This run uses the ASAP7 PDK with modified .lib files. The gates' delay, capacitance and power values were changed, so the results differ from those of the original ASAP7. The other PDK files (.lef, .gds, wire RC) are unchanged.

$ cat src/rtl/alu_div.sv
// Unsigned restoring divider.
// A start request latches the operands; the divider then produces one
// quotient bit per clock, MSB first, and pulses done for one cycle when the
// quotient and remainder are ready. A zero divisor skips the iteration and
// reports dz with an all-ones quotient and the dividend as remainder.
module alu_div #(
    parameter int WIDTH = 8
) (
    input  logic             clk,
    input  logic             rst,
    input  logic             start,
    input  logic [WIDTH-1:0] A,
    input  logic [WIDTH-1:0] B,
    output logic             busy,
    output logic             done,
    output logic [WIDTH-1:0] Q,
    output logic [WIDTH-1:0] R,
    output logic             dz,
    output logic             zout
);

    // Counter wide enough to hold WIDTH-1 for any WIDTH >= 1.
    localparam int CW = (WIDTH > 1) ? $clog2(WIDTH) : 1;

    localparam logic [1:0] IDLE = 2'd0;
    localparam logic [1:0] RUN  = 2'd1;
    localparam logic [1:0] DONE = 2'd2;

    // Control state and iteration datapath.
    logic [1:0]       state_reg, state_next;
    logic [WIDTH-1:0] dvd_reg, dvd_next;   // dividend bits not yet consumed, quotient shifts in at LSB
    logic [WIDTH-1:0] dsr_reg, dsr_next;   // latched divisor
    logic [WIDTH-1:0] rem_reg, rem_next;   // partial remainder
    logic [CW-1:0]    cnt_reg, cnt_next;   // completed RUN steps

    // Result registers; only written when DONE is entered.
    logic [WIDTH-1:0] q_reg, q_next;
    logic [WIDTH-1:0] r_reg, r_next;
    logic             dz_reg, dz_next;
    logic             zout_reg, zout_next;

    // One restoring step on {partial remainder, dividend}.
    logic [WIDTH:0]   shifted_rem;
    logic [WIDTH:0]   trial;
    logic             trial_ok;
    logic [WIDTH-1:0] rem_step;
    logic [WIDTH:0]   dvd_shift;
    logic [WIDTH-1:0] dvd_step;
    logic             last_step;

    // Datapath for a single quotient bit: shift, trial-subtract, restore.
    always_comb begin
        shifted_rem = {rem_reg, dvd_reg[WIDTH-1]};
        trial       = shifted_rem - {1'b0, dsr_reg};
        // The shifted remainder is below 2*divisor, so a set top bit
        // can only come from a borrow, i.e. a negative trial result.
        trial_ok    = ~trial[WIDTH];
        rem_step    = trial_ok ? trial[WIDTH-1:0] : shifted_rem[WIDTH-1:0];
        dvd_shift   = {dvd_reg, trial_ok};
        dvd_step    = dvd_shift[WIDTH-1:0];
        last_step   = (cnt_reg == CW'(WIDTH - 1));
    end

    // Next-state and next-result logic.
    always_comb begin
        state_next = state_reg;
        dvd_next   = dvd_reg;
        dsr_next   = dsr_reg;
        rem_next   = rem_reg;
        cnt_next   = cnt_reg;
        q_next     = q_reg;
        r_next     = r_reg;
        dz_next    = dz_reg;
        zout_next  = zout_reg;

        case (state_reg)
            RUN: begin
                // start is deliberately ignored here.
                rem_next = rem_step;
                dvd_next = dvd_step;
                cnt_next = cnt_reg + CW'(1);
                if (last_step) begin
                    state_next = DONE;
                    q_next     = dvd_step;
                    r_next     = rem_step;
                    dz_next    = 1'b0;
                    zout_next  = (dvd_step == '0);
                end
            end
            default: begin
                // IDLE and DONE both accept a new request; without one,
                // DONE falls back to IDLE and the results keep their values.
                state_next = IDLE;
                if (start) begin
                    dvd_next = A;
                    dsr_next = B;
                    rem_next = '0;
                    cnt_next = '0;
                    if (B == '0) begin
                        state_next = DONE;
                        q_next     = '1;
                        r_next     = A;
                        dz_next    = 1'b1;
                        zout_next  = 1'b0;
                    end else begin
                        // dz of the previous result stays visible until
                        // this division lands in DONE with dz cleared.
                        state_next = RUN;
                    end
                end
            end
        endcase
    end

    // State and result registers with asynchronous reset.
    always_ff @(posedge clk or posedge rst) begin
        if (rst) begin
            state_reg <= IDLE;
            dvd_reg   <= '0;
            dsr_reg   <= '0;
            rem_reg   <= '0;
            cnt_reg   <= '0;
            q_reg     <= '0;
            r_reg     <= '0;
            dz_reg    <= 1'b0;
            zout_reg  <= 1'b1;
        end else begin
            state_reg <= state_next;
            dvd_reg   <= dvd_next;
            dsr_reg   <= dsr_next;
            rem_reg   <= rem_next;
            cnt_reg   <= cnt_next;
            q_reg     <= q_next;
            r_reg     <= r_next;
            dz_reg    <= dz_next;
            zout_reg  <= zout_next;
        end
    end

    assign busy = (state_reg == RUN);
    assign done = (state_reg == DONE);
    assign Q    = q_reg;
    assign R    = r_reg;
    assign dz   = dz_reg;
    assign zout = zout_reg;

endmodule

$ cat config.mk
export PLATFORM = asap7
export DESIGN_NAME = alu_div
export DESIGN_NICKNAME = d
export VERILOG_FILES = /design/src/rtl/alu_div.sv
export SDC_FILE = /design/constraint.sdc
export NUM_CORES = 1
export LEC_CHECK = 0
export BC_NLDM_LIB_FILES = /design/modified/asap7sc7p5t_AO_RVT_FF_nldm_211120.lib /design/modified/asap7sc7p5t_INVBUF_RVT_FF_nldm_220122.lib /design/modified/asap7sc7p5t_OA_RVT_FF_nldm_211120.lib /design/modified/asap7sc7p5t_SIMPLE_RVT_FF_nldm_211120.lib /design/modified/asap7sc7p5t_SEQ_RVT_FF_nldm_220123.lib
export BUFFER_PORTS_ARGS = -buffer_cell BUFx2_ASAP7_75t_R
export CAP_MARGIN = 10
export CORE_AREA = 1.2 1.2 12.4 12.6
export CORNER = BC
export DETAILED_ROUTE_END_ITERATION = 10
export DIE_AREA = 0 0 13.6 13.8
export PLACE_DENSITY_LB_ADDON = 0.1
export SYNTH_ARGS = -nofsm -noshare
export SYNTH_HDL_FRONTEND = slang
export SYNTH_SLANG_ARGS = --single-unit
$ cat constraint.sdc
# times in ps, capacitances in fF
create_clock -name clk -period 500 [get_ports clk]
set_input_delay 100 -clock clk [delete_from_list [all_inputs] [get_ports clk]]
set_output_delay 100 -clock clk [all_outputs]
set_load 2 [all_outputs]
$ cat asap7_excerpts/config.mk
# Some lines of asap7/config.mk
# A value set with ?= is a default, which the design's own settings replace.
export DONT_USE_CELLS          = *x1p*_ASAP7* *xp*_ASAP7*
export DONT_USE_CELLS          += SDF* ICG*
export PLACE_DENSITY ?= 0.60
export MIN_ROUTING_LAYER       ?= M2
export MIN_CLK_ROUTING_LAYER   ?= M4
export MAX_ROUTING_LAYER       ?= M7
$ cat asap7_excerpts/tech.lef
# Some lines of asap7/lef/asap7_tech_1x_201209.lef
LAYER M2
  TYPE ROUTING ;
  DIRECTION HORIZONTAL ;
  WIDTH 0.018 ;
  PITCH 0.045 0.036 ;
END M2
LAYER M3
  TYPE ROUTING ;
  DIRECTION VERTICAL ;
  PITCH 0.036 ;
  WIDTH 0.018 ;
END M3
LAYER M4
  TYPE ROUTING ;
  DIRECTION HORIZONTAL ;
  PITCH 0.048 ;
  WIDTH 0.024 ;
END M4
LAYER M5
  TYPE ROUTING ;
  DIRECTION VERTICAL ;
  PITCH 0.048 ;
  WIDTH 0.024 ;
END M5
LAYER M6
  TYPE ROUTING ;
  DIRECTION HORIZONTAL ;
  PITCH 0.064 ;
  WIDTH 0.032 ;
END M6
LAYER M7
  TYPE ROUTING ;
  DIRECTION VERTICAL ;
  PITCH 0.064 ;
  WIDTH 0.032 ;
  TYPE ROUTING ;
  DIRECTION VERTICAL ;
END M7
# Some lines of asap7/lef/asap7sc7p5t_28_R_1x_220121a.lef
SITE asap7sc7p5t
  CLASS CORE ;
  SIZE 0.054 BY 0.270 ;
END asap7sc7p5t
$ cat asap7_excerpts/setRC.tcl
# Some lines of asap7/setRC.tcl
# kohm/um and fF/um, for estimates until the routed wires are extracted.
set_layer_rc -layer M2 -resistance 4.62311E-02 -capacitance 1.84542E-01
set_layer_rc -layer M3 -resistance 3.63251E-02 -capacitance 1.53955E-01
set_layer_rc -layer M4 -resistance 2.03083E-02 -capacitance 1.89434E-01
set_layer_rc -layer M5 -resistance 1.93005E-02 -capacitance 1.71593E-01
set_layer_rc -layer M6 -resistance 1.18619E-02 -capacitance 1.76146E-01
set_layer_rc -layer M7 -resistance 1.25311E-02 -capacitance 1.47030E-01
set_wire_rc -signal -resistance 3.23151E-02 -capacitance 1.73323E-01
set_wire_rc -clock -resistance 5.13971E-02 -capacitance 1.44549E-01
$ cat asap7_excerpts/modified/cells.lib
/* modified .lib: these are not the original PDK's values */
/* An excerpt, not the whole library; the values are the modified ones that the flow read. Cells:
   for some kinds of gate, the type with the most instances after synthesis of run 1. It also covers
   part of the worst setup path after layout of run 1. Some of that path's arcs have their delay
   table, with only the index points near the path's slews and loads. Further tables are examples,
   with their first few index points only. All files have the units and conditions of the first.
   Everything else is left out. */
/* /design/modified/asap7sc7p5t_AO_RVT_FF_nldm_211120.lib (modified) */
library (asap7sc7p5t_AO_RVT_FF_nldm_211120) {
  delay_model : table_lookup;
  capacitive_load_unit (1,ff);
  leakage_power_unit : "1pW";
  time_unit : "1ps";
  voltage_unit : "1V";
  nom_voltage : 0.77;
  lu_table_template (delay_template_7x7_x1) {
    variable_1 : input_net_transition;
    variable_2 : total_output_net_capacitance;
  }
  power_lut_template (power_template_7x7_x1) {
    variable_1 : input_transition_time;
    variable_2 : total_output_net_capacitance;
  }
  cell (AO21x1_ASAP7_75t_R) {
    area : 0.08748;
    leakage_power () {
      value : 138.606;
    }
    pin (Y) {
      direction : output;
      function : "(A1 * A2) + (B)";
      timing () {
        related_pin : "A1";
        timing_sense : positive_unate;
        timing_type : combinational;
        cell_rise (delay_template_7x7_x1) {
          index_1 ("5, 10");
          index_2 ("0.72, 1.44, 2.88");
          values ( \
            "8.4908, 10.0572, 12.8628", \
            "9.09537, 10.6643, 13.4662" \
          );
        }
      }
      internal_power () {
        related_pin : "B";
        when : "(!A1 * !A2)";
        rise_power (power_template_7x7_x1) {
          index_1 ("5, 10, 20");
          index_2 ("0.72, 1.44, 2.88");
          values ( \
            "0.244143, 0.255629, 0.26559", \
            "0.232421, 0.241872, 0.252181", \
            "0.225557, 0.234124, 0.245012" \
          );
        }
      }
    }
    pin (A1) {
      direction : input;
      capacitance : 0.74401;
      rise_capacitance : 0.74401;
      fall_capacitance : 0.733916;
    }
    pin (A2) {
      direction : input;
      capacitance : 0.761008;
      rise_capacitance : 0.761008;
      fall_capacitance : 0.760801;
    }
    pin (B) {
      direction : input;
      capacitance : 0.761356;
      rise_capacitance : 0.752182;
      fall_capacitance : 0.761356;
    }
  }
}
/* /design/modified/asap7sc7p5t_INVBUF_RVT_FF_nldm_220122.lib (modified) */
library (asap7sc7p5t_INVBUF_RVT_FF_nldm_211120) {
  lu_table_template (delay_template_7x7_x1) {
    variable_1 : input_net_transition;
    variable_2 : total_output_net_capacitance;
  }
  cell (BUFx2_ASAP7_75t_R) {
    area : 0.0729;
    leakage_power () {
      value : 226.144;
    }
    pin (Y) {
      direction : output;
      function : "A";
      timing () {
        related_pin : "A";
        timing_sense : positive_unate;
        timing_type : combinational;
        cell_fall (delay_template_7x7_x1) {
          index_1 ("40, 80");
          index_2 ("1.44, 2.88, 5.76");
          values ( \
            "17.8722, 19.7054, 22.7615", \
            "23.0366, 25.013, 28.1532" \
          );
        }
      }
    }
    pin (A) {
      direction : input;
      capacitance : 0.617435;
      rise_capacitance : 0.617435;
      fall_capacitance : 0.617075;
    }
  }
  cell (INVx1_ASAP7_75t_R) {
    area : 0.04374;
    leakage_power () {
      value : 72.7341;
    }
    pin (Y) {
      direction : output;
      function : "!A";
      timing () {
        related_pin : "A";
        timing_sense : negative_unate;
        timing_type : combinational;
        cell_fall (delay_template_7x7_x1) {
          index_1 ("20, 40, 80");
          index_2 ("11.52, 23.04, 46.08");
          values ( \
            "17.5621, 31.1283, 58.2328", \
            "20.8625, 34.4106, 61.4683", \
            "27.0479, 40.8595, 68.1702" \
          );
        }
      }
    }
    pin (A) {
      direction : input;
      capacitance : 0.711065;
      rise_capacitance : 0.711025;
      fall_capacitance : 0.711065;
    }
  }
}
/* /design/modified/asap7sc7p5t_OA_RVT_FF_nldm_211120.lib (modified) */
library (asap7sc7p5t_OA_RVT_FF_nldm_211120) {
  lu_table_template (delay_template_7x7_x1) {
    variable_1 : input_net_transition;
    variable_2 : total_output_net_capacitance;
  }
  cell (OA21x2_ASAP7_75t_R) {
    area : 0.10206;
    leakage_power () {
      value : 352.811;
    }
    pin (Y) {
      direction : output;
      function : "(A1 * B) + (A2 * B)";
      timing () {
        related_pin : "A1";
        timing_sense : positive_unate;
        timing_type : combinational;
        cell_rise (delay_template_7x7_x1) {
          index_1 ("5, 10");
          index_2 ("1.44, 2.88, 5.76");
          values ( \
            "10.4149, 12.1, 14.9864", \
            "11.388, 13.0735, 15.9577" \
          );
        }
      }
    }
    pin (A1) {
      direction : input;
      capacitance : 0.587439;
      rise_capacitance : 0.579614;
      fall_capacitance : 0.587439;
    }
    pin (A2) {
      direction : input;
      capacitance : 0.616065;
      rise_capacitance : 0.616065;
      fall_capacitance : 0.616;
    }
    pin (B) {
      direction : input;
      capacitance : 0.604505;
      rise_capacitance : 0.604505;
      fall_capacitance : 0.597789;
    }
  }
}
/* /design/modified/asap7sc7p5t_SIMPLE_RVT_FF_nldm_211120.lib (modified) */
library (asap7sc7p5t_SIMPLE_RVT_FF_nldm_250407) {
  lu_table_template (delay_template_7x7) {
    variable_1 : input_net_transition;
    variable_2 : total_output_net_capacitance;
  }
  power_lut_template (power_template_7x7) {
    variable_1 : input_transition_time;
    variable_2 : total_output_net_capacitance;
  }
  cell (AND3x1_ASAP7_75t_R) {
    area : 0.08748;
    cell_leakage_power : 127.03;
    leakage_power () {
      value : 127.03;
    }
    pin (Y) {
      direction : output;
      function : "(A * B * C)";
      timing () {
        related_pin : "A";
        timing_sense : positive_unate;
        timing_type : combinational;
        cell_rise (delay_template_7x7) {
          index_1 ("5, 10");
          index_2 ("0.72, 1.44");
          values ( \
            "10.5827, 12.3027", \
            "11.4264, 13.1368" \
          );
        }
      }
    }
    pin (A) {
      direction : input;
      capacitance : 0.555324;
      rise_capacitance : 0.554559;
      fall_capacitance : 0.555324;
    }
    pin (B) {
      direction : input;
      capacitance : 0.52058;
      rise_capacitance : 0.52058;
      fall_capacitance : 0.511085;
    }
    pin (C) {
      direction : input;
      capacitance : 0.548604;
      rise_capacitance : 0.548604;
      fall_capacitance : 0.538456;
    }
  }
  cell (FAx1_ASAP7_75t_R) {
    area : 0.20412;
    cell_leakage_power : 295.223;
    leakage_power () {
      value : 295.223;
    }
    pin (CON) {
      direction : output;
      function : "(!A * !B) + (!A * !CI) + (!B * !CI)";
      timing () {
        related_pin : "A";
        timing_sense : negative_unate;
        timing_type : combinational;
        cell_rise (delay_template_7x7) {
          index_1 ("5, 10");
          index_2 ("0.72, 1.44");
          values ( \
            "8.42766, 10.6956", \
            "9.24024, 11.5158" \
          );
        }
      }
    }
    pin (SN) {
      direction : output;
      function : "(A * B * !CI) + (A * !B * CI) + (!A * B * CI) + (!A * !B * !CI)";
    }
    pin (A) {
      direction : input;
      capacitance : 2.08415;
      rise_capacitance : 2.08415;
      fall_capacitance : 2.08223;
    }
    pin (B) {
      direction : input;
      capacitance : 2.28682;
      rise_capacitance : 2.28348;
      fall_capacitance : 2.28682;
    }
    pin (CI) {
      direction : input;
      capacitance : 1.68432;
      rise_capacitance : 1.68202;
      fall_capacitance : 1.68432;
    }
  }
  cell (NAND2x1_ASAP7_75t_R) {
    area : 0.08748;
    cell_leakage_power : 105.883;
    leakage_power () {
      value : 105.883;
    }
    pin (Y) {
      direction : output;
      function : "(!A) + (!B)";
      internal_power () {
        related_pin : "B";
        rise_power (power_template_7x7) {
          index_1 ("5, 10, 20");
          index_2 ("0.72, 1.44, 2.88");
          values ( \
            "0.510214, 0.557829, 0.601396", \
            "0.465346, 0.506656, 0.554707", \
            "0.449483, 0.474197, 0.507352" \
          );
        }
      }
    }
    pin (A) {
      direction : input;
      capacitance : 1.17609;
      rise_capacitance : 1.17609;
      fall_capacitance : 1.13939;
    }
    pin (B) {
      direction : input;
      capacitance : 1.1778;
      rise_capacitance : 1.17604;
      fall_capacitance : 1.1778;
    }
  }
  cell (NAND2x2_ASAP7_75t_R) {
    area : 0.1458;
    pin (Y) {
      direction : output;
      function : "(!A) + (!B)";
      timing () {
        related_pin : "B";
        timing_sense : negative_unate;
        timing_type : combinational;
        cell_rise (delay_template_7x7) {
          index_1 ("20, 40, 80");
          index_2 ("11.52, 23.04");
          values ( \
            "17.4087, 28.0241", \
            "22.1521, 32.819", \
            "29.6049, 42.3316" \
          );
        }
      }
    }
    pin (A) {
      direction : input;
      capacitance : 2.28801;
      rise_capacitance : 2.28801;
      fall_capacitance : 2.21945;
    }
    pin (B) {
      direction : input;
      capacitance : 2.42172;
      rise_capacitance : 2.41757;
      fall_capacitance : 2.42172;
    }
  }
  cell (NOR2x1_ASAP7_75t_R) {
    area : 0.08748;
    cell_leakage_power : 65.5982;
    leakage_power () {
      value : 65.5982;
    }
    pin (Y) {
      direction : output;
      function : "(!A * !B)";
      timing () {
        related_pin : "A";
        timing_sense : negative_unate;
        timing_type : combinational;
        cell_rise (delay_template_7x7) {
          index_1 ("5, 10, 20");
          index_2 ("0.72, 1.44");
          values ( \
            "4.05001, 5.1776", \
            "4.77748, 5.94106", \
            "5.7147, 7.10201" \
          );
        }
      }
    }
    pin (A) {
      direction : input;
      capacitance : 1.3618;
      rise_capacitance : 1.31594;
      fall_capacitance : 1.3618;
    }
    pin (B) {
      direction : input;
      capacitance : 1.38024;
      rise_capacitance : 1.38024;
      fall_capacitance : 1.37779;
    }
  }
  cell (OR3x1_ASAP7_75t_R) {
    area : 0.08748;
    cell_leakage_power : 149.982;
    leakage_power () {
      value : 149.982;
    }
    pin (Y) {
      direction : output;
      function : "(A) + (B) + (C)";
      timing () {
        related_pin : "A";
        timing_sense : positive_unate;
        timing_type : combinational;
        cell_rise (delay_template_7x7) {
          index_1 ("5, 10, 20");
          index_2 ("0.72, 1.44");
          values ( \
            "7.78871, 9.41156", \
            "8.88592, 10.5108", \
            "10.3846, 12.0329" \
          );
        }
      }
    }
    pin (A) {
      direction : input;
      capacitance : 0.601399;
      rise_capacitance : 0.601399;
      fall_capacitance : 0.60027;
    }
    pin (B) {
      direction : input;
      capacitance : 0.564132;
      rise_capacitance : 0.553343;
      fall_capacitance : 0.564132;
    }
    pin (C) {
      direction : input;
      capacitance : 0.594567;
      rise_capacitance : 0.58251;
      fall_capacitance : 0.594567;
    }
  }
  cell (TIEHIx1_ASAP7_75t_R) {
    area : 0.04374;
    cell_leakage_power : 1.72969;
    leakage_power () {
      value : 1.72969;
    }
    pin (H) {
      direction : output;
      function : "1";
    }
  }
  cell (XNOR2x2_ASAP7_75t_R) {
    area : 0.16038;
    cell_leakage_power : 327.254;
    leakage_power () {
      value : 327.254;
    }
    pin (Y) {
      direction : output;
      function : "(A * B) + (!A * !B)";
      timing () {
        related_pin : "A";
        timing_sense : non_unate;
        timing_type : combinational;
        cell_rise (delay_template_7x7) {
          index_1 ("5, 10");
          index_2 ("1.44, 2.88");
          values ( \
            "15.3441, 17.022", \
            "16.1991, 17.881" \
          );
        }
      }
    }
    pin (A) {
      direction : input;
      capacitance : 1.07142;
      rise_capacitance : 1.06507;
      fall_capacitance : 1.07142;
    }
    pin (B) {
      direction : input;
      capacitance : 1.0042;
      rise_capacitance : 1.0042;
      fall_capacitance : 0.909035;
    }
  }
}
/* /design/modified/asap7sc7p5t_SEQ_RVT_FF_nldm_220123.lib (modified) */
library (asap7sc7p5t_SEQ_RVT_FF_nldm_220123) {
  lu_table_template (delay_template_7x7) {
    variable_1 : input_net_transition;
    variable_2 : total_output_net_capacitance;
  }
  power_lut_template (passive_power_template_7x1) {
    variable_1 : input_transition_time;
  }
  cell (DFFASRHQNx1_ASAP7_75t_R) {
    area : 0.37908;
    leakage_power () {
      value : 526.252;
    }
    pin (QN) {
      direction : output;
      function : "IQN";
      timing () {
        related_pin : "CLK";
        timing_sense : non_unate;
        timing_type : rising_edge;
        cell_fall (delay_template_7x7) {
          index_1 ("10, 20");
          index_2 ("2.88, 5.76, 11.52");
          values ( \
            "38.1527, 45.7607, 58.0335", \
            "40.3683, 47.9767, 60.2474" \
          );
        }
      }
    }
    pin (CLK) {
      direction : input;
      capacitance : 0.513215;
      rise_capacitance : 0.513215;
      fall_capacitance : 0.513017;
      internal_power () {
        when : "(!D * !RESETN * !SETN * !QN)";
        rise_power (passive_power_template_7x1) {
          index_1 ("5, 10");
          values ( \
            "0.592065, 0.583498" \
          );
        }
      }
    }
    pin (D) {
      direction : input;
      capacitance : 0.635898;
      rise_capacitance : 0.635898;
      fall_capacitance : 0.632921;
    }
    pin (RESETN) {
      direction : input;
      capacitance : 0.818967;
      rise_capacitance : 0.818967;
      fall_capacitance : 0.816309;
    }
    pin (SETN) {
      direction : input;
      capacitance : 1.18775;
      rise_capacitance : 1.18535;
      fall_capacitance : 1.18775;
    }
    ff (IQN,IQNN) {
      clear : "!SETN";
      clocked_on : "CLK";
      next_state : "!D";
      preset : "!RESETN";
    }
  }
}
Results with the modified .lib:
Cells and area after synthesis of run 1, for the excerpt's cell types
instances and area
  cell type         count  total area (µm²)
  DFFASRHQNx1       47     17.817
  INVx1             40     1.750
  NAND2x1           24     2.100
  AO21x1            22     1.925
  OA21x2            17     1.735
  BUFx2             11     0.802
  NOR2x1            7      0.612
  XNOR2x2           6      0.962
  AND3x1            6      0.525
  OR3x1             6      0.525
  FAx1              1      0.204
  NAND2x2           1      0.146
  TIEHIx1           1      0.044
  other types (29)  94     12.291
  all cells         283    41.436

Cell delays on the worst setup path of the routed design of run 1
Extracted parasitics: loads include the wires, and delays are computed at the effective capacitance, not at the whole load.

start of the path
  kind = reg2out
  clock arrival at the launching flip-flop = 35.0 ps

arcs
  cell type    arc        edge in and out  wire delay to the input (ps)  input transition (ps)  output load (fF)  arc delay (ps)
  DFFASRHQNx1  CLK to QN  rise to fall     0.0                           18.3                   6.47              48.7
  NAND2x2      B to Y     fall to rise     0.9                           36.3                   20.96             26.0
  INVx1        A to Y     rise to fall     2.3                           52.9                   22.98             33.0
  BUFx2        A to Y     fall to fall     1.2                           67.1                   2.20              22.3

end of the path
  arrival = 169.7 ps
  required time = 400.0 ps
  path slack = 230.3 ps

Results with the modified .lib:
==> results of run 1 <==
==> power groups by stage <==
| stage | sequential [mW] | clock [mW] | combinational (mW) |
|---|---|---|---|
| 2_1_floorplan | 0.512 | 0 | 0.761 |
| 3_3_place_gp | 0.538 | 0 | 0.804 |
| 3_5_place_dp | 0.538 | 0 | 0.808 |
| 4_1_cts | 0.530 | 0.106 | 0.809 |
| 5_1_grt | 0.536 | 0.110 | 0.832 |
| 6_report | 0.530 | 0.104 | 0.804 |
==> layout by cell type, fill, tap and decap left out, drive strengths merged, types with 4 or more instances in the layout <==
| cell type | count |
|---|---|
| OA21 | 17 |
| AND2 | 4 |
| AOI21 | 11 |
| AO21 | 23 |
| AO221 | 5 |
| XNOR2 | 7 |
| OA211 | 13 |
| NAND2 | 25 |
| AOI22 | 9 |
| INV | 44 |
| DFFASRHQN | 47 |
| NOR2 | 7 |
| OAI21 | 6 |
| AND3 | 6 |
| OR4 | 4 |
| BUF | 44 |
| XOR2 | 4 |
| OR3 | 6 |
| AO22 | 5 |
| TIEHI | 47 |
==> worst reg2reg max path, stage by stage, from the launching register on <==
cell and delay [ps]:
DFFASRHQNx1 48, NAND2x2 21, INVx1 38, OR5x1 27, OAI21x1 11, NAND2x1 54
INVx1 21, NAND2x1 10, OA21x2 10
==> final timing paths <==
check | to | slack, ps | startpoint
hold reg to reg | R[6]$_DFFE_PP0P_ | 30 | R[6]$_DFFE_PP0P_
max in group asynchronous | dsr_reg[5]$_DFFE_PP0P_ | 377 | rst
setup / recovery | busy | 230 | state_reg[1]$_DFFE_PP0P_
hold / removal | R[6]$_DFFE_PP0P_ | 30 | R[6]$_DFFE_PP0P_
min in group asynchronous | Q[1]$_DFFE_PP0P_ | 76 | rst
setup reg to reg | Q[0]$_DFFE_PP0P_ | 247 | state_reg[1]$_DFFE_PP0P_
==> per-layer routing <==
layer / vias to the layer above / GRT usage (%) / share of wire (%)
M1: 1083 / - / -
M2: 1663 / 14.4 / 43
M3: 111 / 11.2 / 48
M4: 24 / 1.89 / 6.4
M5: 0 / 1.66 / 2.7
M6: 0 / 0 / 0
M7: - / 0 / 0
==> area by class of cell <==
class	instances	area [um^2]	share of cell area, %
multi-input cells	177	20.2	41.7
flip-flops and latches	47	17.8	36.8
repair buffers	39	3.09	6.38
well taps	82	2.39	4.93
tie cells	47	2.06	4.24
inverters	42	1.88	3.88
clock buffers	5	0.510	1.05
clock inverters	3	0.510	1.05
==> kinds of logic after synthesis <==
logic type / synth area share, %
fa+ha+maj: 0.809
simple gates: 13.2
flops: 43.0
compound gates: 30.5
buf+inv: 8.09
xor+xnor: 4.29
other cells: 0.106
==> Yosys cell counts <==
cell type / number
DFFASRHQNx1: 47
INVx1: 40
NAND2x1: 24
AO21x1: 22
OA21x2: 17
OA211x2: 13
AOI21x1: 11
BUFx2: 11
AOI22x1: 9
NOR2x1: 7
AND3x1: 6
OAI21x1: 6
OR3x1: 6
XNOR2x2: 6
AO221x1: 5
AND2x2: 4
AO22x1: 4
BUFx6f: 4
OR4x1: 4
XOR2x2: 4
AND4x1: 3
AO32x1: 3
OA22x2: 3
OA31x2: 3
OR2x2: 3
AO211x2: 2
AND5x1: 1
AO21x2: 1
AO22x2: 1
AO31x2: 1
AOI211x1: 1
AOI221x1: 1
BUFx3: 1
FAx1: 1
INVx2: 1
INVx3: 1
MAJx2: 1
NAND2x2: 1
OAI22x1: 1
OR5x1: 1
TIEHIx1: 1
XNOR2x1: 1
==> results.tsv, run 1 <==
metric	value	unit
I/O pin count	39	
post-route clock skew	2.82	ps
Worst Path Buf+Inv	2	
wire length on M2	389	um
Die ar.	188	um^2
Synth cell types	42	
crit-path max cell delay	49	ps
drt wl/cell	2.05	um
Via Count	2881	
clock sink count	47	
nets	379	
dominant cells by area after synthesis	DFFASRHQNx1 (43%), NAND2x1 (5.1%), AO21x1 (4.6%)	
Power Internal	991	uW
headroom to the max-slew limit	62.9	%
Non-Filler Instances	442	
synth-to-layout area growth	17.0	%
Placement Cell Area	47.5	um^2
Crit Path Max Fanout	25	
vias in the first global route	2594	
# hold bufs at CTS	0	
Die Y	13.8	um
clock share of power	7.2	%
mean number of vias per cell	6.52	
CP endpoint kind	output port	
Pre-Repair DR Iteration Count	4	
post-synthesis sequential area ratio	43.0	%
worst path arrival time	170	ps
Clock Tree Buf Depth	2	
fin crit period	270	ps
VDD IR max	6260	uV
drt drc	0	
Psw	446	uW
fill cell count	635	
cts bufs inserted	5	
cts repair resizes	0	
num rows	41	
Inst Count DP	434	
final hold vios	0	
WHS Path Cells	1	
routed wl M3	432	um
Post-DP HPWL	685	um
Final Util	39.4	%
crit share post-route	53.9	%
initial core utilization	33.6	%
CTS clock-pin slew for the worst setup and hold paths	18	ps
Worst Setup Start Kind	flip-flop	
CP Depth	3	
GRT Residual Overflow	0	
PwrDens	29600	nW/um^2
largest net degree at the start of global routing	28	
Synth Instances	283	
n_diodes	0	
cell family with most CP delay	buffers and inverters	
WL M4	58	um
final setup fails	0	
Min-Delay Path Class	reg -> reg	
CTS Root Cell	BUFx4	
fmax	3.71	GHz
CORE AREA	123	um^2
Ys Warns	1	
Reg2Reg Depth	8	
post-synth top area share	43.0	%
CP max stage cell	DFFASRHQNx1	
RSZ-0062 raised after global routing	false	
Final Max Slew Viols	0	
P_leak	50.8	nW
Max-Cap Viols	0	
Port Buf Inserts	38	
Netlist Area Pre-Place	41.4	um^2
CP Class	reg -> out	
Synth area leader	DFFASRHQNx1	
Flop pwr share	36.9	%
Tot Pwr	1.44	mW
Post-CTS Setup Repair Bufs	0	
worst hold margin	30.2	ps
Placer Congestion	0.528	
Synth Register Bits	47	
CP required	400	ps
first-iteration detailed-routing DRC count	116	
Post-Layout Inst Area	48.5	um^2
H-tree lvl count	2	
share of layout cells above drive strength 1	30.3	%
Avg Inst Size Synth	0.146	um^2
CTS tree	built	
Die W	13.6	um
post-route antenna net violation count	0	
setup ws final	230	ps
Final TNS setup	0	ps
Combinational Power Share	55.9	%
cells along the critical path	NAND2x2 > INVx1 > BUFx2	
global-route wire length before repair	1400	um
Switching Share	31.0	%
gr usage total	5.92	%
worst skew pair latency	36	ps
Worst Max-Slew Pin Slew	119	ps
final wirelength	905	um
pre-CTS setup slack	234	ps
status	finished clean	
Note: power is estimated with default switching activity, not from simulation.
==> run 2, diff against run 1 <==
--- a/config.mk
+++ b/config.mk
@@ -5,13 +5,14 @@
 export SDC_FILE = /design/constraint.sdc
 export NUM_CORES = 1
 export LEC_CHECK = 0
+export ABC_AREA = 1
 export BC_NLDM_LIB_FILES = /design/modified/asap7sc7p5t_AO_RVT_FF_nldm_211120.lib /design/modified/asap7sc7p5t_INVBUF_RVT_FF_nldm_220122.lib /design/modified/asap7sc7p5t_OA_RVT_FF_nldm_211120.lib /design/modified/asap7sc7p5t_SIMPLE_RVT_FF_nldm_211120.lib /design/modified/asap7sc7p5t_SEQ_RVT_FF_nldm_220123.lib
 export BUFFER_PORTS_ARGS = -buffer_cell BUFx2_ASAP7_75t_R
 export CAP_MARGIN = 10
-export CORE_AREA = 1.2 1.2 12.4 12.6
+export CORE_AREA = 1.2 1.2 12.8 13
 export CORNER = BC
 export DETAILED_ROUTE_END_ITERATION = 10
-export DIE_AREA = 0 0 13.6 13.8
+export DIE_AREA = 0 0 14 14.2
 export PLACE_DENSITY_LB_ADDON = 0.1
 export SYNTH_ARGS = -nofsm -noshare
 export SYNTH_HDL_FRONTEND = slang
==> constraint.sdc (replaced) <==
# times in ps, capacitances in fF
create_clock -name clk -period 250 [get_ports clk]
set_input_delay 50 -clock clk [delete_from_list [all_inputs] [get_ports clk]]
set_output_delay 50 -clock clk [all_outputs]
set_load 2 [all_outputs]
Results with the modified .lib:
==> results.tsv, run 2 <==
metric	value	unit	change
status	finished clean		
# hold bufs at CTS	0		unchanged
global-route wire length before repair	1460	um	+4.7%
post-synthesis sequential area ratio	40.3	%	-2.7 points
most common cell after layout, fill and taps aside	INVx1		
Worst Max-Slew Pin Slew	116	ps	-2.38 ps
final wirelength	905	um	unchanged
n_diodes	0		unchanged
Synth cell types	32		-24%
CP Class	reg -> reg		
cts repair resizes	0		unchanged
share of layout cells above drive strength 1	18.4	%	-12 points
initial core utilization	32.9	%	-0.71 points
Clock Tree Buf Depth	2		unchanged
worst hold margin	23.5	ps	-6.64 ps
final hold vios	0		unchanged
H-tree lvl count	2		unchanged
worst skew pair latency	34	ps	-2 ps
worst reg2reg setup slack	68	ps	-179 ps
Via Count	2974		+3.2%
headroom to the max-slew limit	63.6	%	+0.74 points
Die ar.	199	um^2	+5.9%
Synth Instances	337		+19%
Die W	14	um	+2.9%
Port Buf Inserts	38		unchanged
setup ws final	67.7	ps	-163 ps
mean number of vias per cell	5.89		-9.6%
drt drc	0		unchanged
Crit Path Max Fanout	18		-28%
Async SR Flop Fraction	100	%	unchanged
worst path arrival time	205	ps	+35 ps
clock sink count	47		unchanged
synth-to-layout area growth	16.9	%	about the same
Max-Cap Viols	0		unchanged
Final Max Slew Viols	0		unchanged
GRT Residual Overflow	0		unchanged
VDD IR max	14600	uV	+130%
Placer Congestion	0.513		-2.8%
Inst Count DP	497		+15%
drt wl/cell	1.79	um	-12%
P_leak	53.1	nW	+4.7%
num rows	43		+4.9%
post-synth top area share	40.3	%	-2.7 points
Die Y	14.2	um	+2.9%
main flop type after synthesis	DFFASRHQNx1		
Synth Register Bits	47		unchanged
CTS Root Cell	BUFx4		
Worst setup startpoint	state_reg[1]$_DFFE_PP0P_		
first-iteration detailed-routing DRC count	47		-59%
PwrDens	57800	nW/um^2	+95%
most frequent cell after synthesis	INVx1		
Reg2Reg Depth	8		unchanged
pre-CTS setup slack	69.9	ps	-164 ps
RSZ-0062 raised after global routing	false		
worst setup path end	Q[1]$_DFFE_PP0P_		
WHS Path Cells	2		+1
Min-Delay Path Class	in -> reg		
Tot Pwr	2.99	mW	+110%
Post-Layout Inst Area	51.7	um^2	+6.6%
fmax	5.48	GHz	
Pre-Repair DR Iteration Count	3		-1
final setup fails	0		unchanged
Avg Inst Size Synth	0.131	um^2	-10%
Non-Filler Instances	505		+14%
CTS clock-pin slew for the worst setup and hold paths	17	ps	about the same
commonest cells in the netlist	INVx1 (67), DFFASRHQNx1 (47), NOR2x1 (44)		
reg2reg end	Q[1]$_DFFE_PP0P_		
Final Util	38.5	%	-0.85 points
crit share post-route	72.9	%	
CP required	273	ps	-127 ps
Post-CTS Setup Repair Bufs	0		unchanged
CORE AREA	134	um^2	+9.0%
post-route clock skew	2.87	ps	+0.0468 ps
Placement Cell Area	50.5	um^2	+6.3%
Post-DP HPWL	727	um	+6.1%
Final TNS setup	0	ps	unchanged
dominant cells by area after synthesis	DFFASRHQNx1 (40%), OAI21x1 (9.0%), NOR2x1 (8.7%)		
I/O pin count	39		unchanged
Netlist Area Pre-Place	44.2	um^2	+6.7%
fin crit period	182	ps	
largest net degree at the start of global routing	32		+14%
Synth area leader	DFFASRHQNx1		
cts bufs inserted	5		unchanged
fill cell count	728		+15%
vias in the first global route	2965		+14%
gr usage total	5.90	%	-0.024 points
nets	438		+16%
Ys Warns	1		unchanged
Worst Setup Start Kind	flip-flop		
CTS tree	built		
reg2reg start	state_reg[1]$_DFFE_PP0P_		
most frequent cells in the layout	INVx1 (67), DFFASRHQNx1 (47), TIEHIx1 (47)		
post-route antenna net violation count	0		unchanged
CP endpoint kind	flip-flop		
-- run 2: changes by cell type after synthesis, moves of 4 or more --
cell | previous run | this run
NOR2x1 | 7 | 44
BUFx2 | 11 | 6
INVx1 | 40 | 67
OR3x1 | 6 | 1
OAI21x1 | 6 | 34
OA21x2 | 17 | 4
NOR2x2 | 0 | 4
AO32x1 | 3 | 7
NAND2x1 | 24 | 30
OA211x2 | 13 | 0
AOI22x1 | 9 | 1
AOI21x1 | 11 | 23
-- run 2: kinds of logic after synthesis --
family | synth area share [%]
other cells | 0.0990
buf+inv | 10.0
fa+ha+maj | 0.462
xor+xnor | 4.82
simple gates | 19.8
compound gates | 24.5
flops | 40.3
-- run 2: area by class of cell --
| class | count | area (um^2) | share of cell area, % |
|---|---|---|---|
| multi-input combinational | 206 | 21.9 | 42.4 |
| sequential | 47 | 17.8 | 34.5 |
| timing repair buffer | 42 | 3.12 | 6.04 |
| inverter | 69 | 3.05 | 5.90 |
| tap | 86 | 2.51 | 4.85 |
| tie | 47 | 2.06 | 3.98 |
| clock buffer | 8 | 1.21 | 2.34 |
-- run 2: routing by layer --
layer / vias to the layer above / wire [um] / track usage [%]
M2: 1661 / 357 / 12.7
M7: - / 0 / 0
M1: 1168 / - / -
M6: 0 / 0 / 0
M4: 30 / 47 / 1.46
M3: 115 / 468 / 12.6
M5: 0 / 32 / 1.86
-- run 2: worst min path at each step --
stage / from / to / slack [ps]
5_1_grt: B[7] / dsr_reg[7]$_DFFE_PP0P_ / 21
2_1_floorplan: Q[3]$_DFFE_PP0P_ / Q[3]$_DFFE_PP0P_ / 29
3_5_place_dp: Q[3]$_DFFE_PP0P_ / Q[3]$_DFFE_PP0P_ / 31
6_report: B[4] / dsr_reg[4]$_DFFE_PP0P_ / 24
4_1_cts: B[4] / dsr_reg[4]$_DFFE_PP0P_ / 23
3_3_place_gp: Q[3]$_DFFE_PP0P_ / Q[3]$_DFFE_PP0P_ / 32
-- run 2: report_power, final --
group / switching [mW] / internal [mW] / total, mW
combinational: 0.833 / 0.891 / 1.72
clock: 0.0938 / 0.211 / 0.305
sequential: 0.125 / 0.833 / 0.958
-- run 2: worst max-delay path: stages, from the launching register on --
cell and delay (ps):
DFFASRHQNx1 48, AND2x2 22, INVx1 23, OAI21x1 12, NAND2x1 9, NOR2x1 10, BUFx3 22, NOR2x1 7
AO21x1 8
==> run 3, diff against run 2 <==
==> constraint.sdc (replaced) <==
# times in ps, capacitances in fF
create_clock -name clk -period 150 [get_ports clk]
set_input_delay 30 -clock clk [delete_from_list [all_inputs] [get_ports clk]]
set_output_delay 30 -clock clk [all_outputs]
set_load 2 [all_outputs]
Results with the modified .lib:
==> results.tsv, run 3 (synthesis results as in run 2) <==
metric	value	unit	change
worst reg2reg setup slack	-0.6	ps	-68 ps
CP Class	reg -> reg		
status	complete, but fails checks		
gr usage total	6.29	%	+0.39 points
CTS Root Cell	BUFx4		
pre-CTS setup slack	-0.454	ps	-70.4 ps
drt drc	0		unchanged
Placement Cell Area	53.5	um^2	+6.0%
Pre-Repair DR Iteration Count	4		+1
CP required	174	ps	-99 ps
synth-to-layout area growth	25.7	%	
initial core utilization	32.9	%	unchanged
cells along the critical path	XNOR2x2 > NAND2x2 > NOR2x2 > INVx2 > OAI21x1 > NOR2x2 > NOR2x2 > NOR2x1 > OAI21x1 > AOI21x1		
Port Buf Inserts	38		unchanged
PwrDens	97300	nW/um^2	+68%
Die W	14	um	unchanged
final hold vios	0		unchanged
final wirelength	987	um	+9.1%
num rows	43		unchanged
CTS clock-pin slew for the worst setup and hold paths	16	ps	about the same
nets	480		+9.6%
Via Count	3179		+6.9%
Worst Max-Slew Pin Slew	55.4	ps	-61.1 ps
headroom to the max-slew limit	82.7	%	+19 points
clock sink count	47		unchanged
Final TNS setup	-1.23	ps	-1.23 ps
n_diodes	0		unchanged
P_leak	62.5	nW	+18%
crit share post-route	100	%	+27 points
reg2reg start	dsr_reg[4]$_DFFE_PP0P_		
reg2reg end	R[7]$_DFFE_PP0P_		
CORE AREA	134	um^2	unchanged
Die Y	14.2	um	unchanged
share of layout cells above drive strength 1	26.3	%	+7.9 points
fill cell count	722		-0.82%
Tot Pwr	5.41	mW	+81%
Worst Setup Start Kind	flip-flop		
RSZ-0062 raised after global routing	true		
cts bufs inserted	5		unchanged
Die ar.	199	um^2	unchanged
Clock Tree Buf Depth	2		unchanged
crit-path max cell delay	44	ps	-3 ps
CP Depth	10		+2
vias in the first global route	2999		+1.1%
# hold bufs at CTS	0		unchanged
global-route wire length before repair	1550	um	+6.0%
H-tree lvl count	2		unchanged
Worst Path Buf+Inv	1		-1
fin crit period	151	ps	-31.8 ps
first-iteration detailed-routing DRC count	54		+15%
Final Max Slew Viols	0		unchanged
CP endpoint kind	flip-flop		
mean number of vias per cell	5.82		-1.1%
most frequent cells in the layout	INVx1 (65), DFFASRHQNx1 (47), TIEHIx1 (47)		
CP dominant cell by count	NOR2x2		
Placer Congestion	0.553		+8.0%
Max-Cap Viols	0		unchanged
GRT Residual Overflow	0		unchanged
worst skew pair latency	35	ps	about the same
Final Util	41.4	%	+2.9 points
VDD IR max	20800	uV	+43%
CP max stage cell	DFFASRHQNx1		
setup ws final	-0.557	ps	-68.2 ps
I/O pin count	39		unchanged
Min-Delay Path Class	in -> async		
failing checks	setup timing		
Post-DP HPWL	787	um	+8.2%
Crit Path Max Fanout	8		-10
Post-Layout Inst Area	55.5	um^2	+7.5%
fmax	6.64	GHz	+21%
final setup fails	3		+3
largest net degree at the start of global routing	17		-47%
worst path arrival time	174	ps	-31 ps
CTS tree	built		
post-route antenna net violation count	0		unchanged
Reg2Reg Depth	10		+2
most common cell after layout, fill and taps aside	INVx1		
cell family with most CP delay	flip-flops		
drt wl/cell	1.81	um	+0.87%
post-route clock skew	3.25	ps	+0.383 ps
## run 3: timing repair
action	4_1_cts	5_1_grt
setup buffers	6	5
pin swaps	8	13
resized for setup	5	2
endpoints found under the setup margin	6	20
## run 3: metal layers
| metal | vias to the layer above | part of all wire, % | GRT usage, % | routed length, um |
|---|---|---|---|---|
| M6 | 0 | 0 | 0 | 0 |
| M7 | - | 0 | 0 | 0 |
| M4 | 27 | 4.6 | 1.68 | 45 |
| M3 | 102 | 49 | 12.3 | 479 |
| M2 | 1798 | 44 | 15.0 | 434 |
| M1 | 1252 | - | - | - |
| M5 | 0 | 2.7 | 1.67 | 27 |
## run 3: worst max path at each step
| stage | start | endpoint |
|---|---|---|
| finish | dsr_reg[4]$_DFFE_PP0P_ | R[7]$_DFFE_PP0P_ |
| global route | dsr_reg[4]$_DFFE_PP0P_ | R[7]$_DFFE_PP0P_ |
| CTS | dvd_reg[7]$_DFFE_PP0P_ | rem_reg[6]$_DFFE_PP0P_ |
| global placement | dsr_reg[4]$_DFFE_PP0P_ | R[6]$_DFFE_PP0P_ |
| floorplan | dvd_reg[7]$_DFFE_PP0P_ | R[6]$_DFFE_PP0P_ |
| detailed placement | dsr_reg[7]$_DFFE_PP0P_ | rem_reg[7]$_DFFE_PP0P_ |
## run 3: report_power, final
part | internal (mW) | total (mW) | switching (mW)
Sequential | 1.39 | 1.55 | 0.164
Clock | 0.190 | 0.357 | 0.167
Combinational | 1.97 | 3.50 | 1.52
Total | 3.55 | 5.41 | 1.85
## run 3: area by class of cell
cell class | count | area, um^2 | share of cell area, %
multi-input cells | 206 | 22.0 | 39.7
clock buffers | 6 | 0.685 | 1.23
flip-flops and latches | 47 | 17.8 | 32.1
repair buffers | 84 | 7.26 | 13.1
inverters | 69 | 3.08 | 5.54
well taps | 86 | 2.51 | 4.52
clock inverters | 1 | 0.102 | 0.184
tie cells | 47 | 2.06 | 3.70
## run 3: through the flow
step	std cells	hold WS, ps
floorplan	383	29.4
detailed placement	528	31.1
global route	546	2.16
global placement	528	30.7
finish	546	2.96
CTS	541	2.69
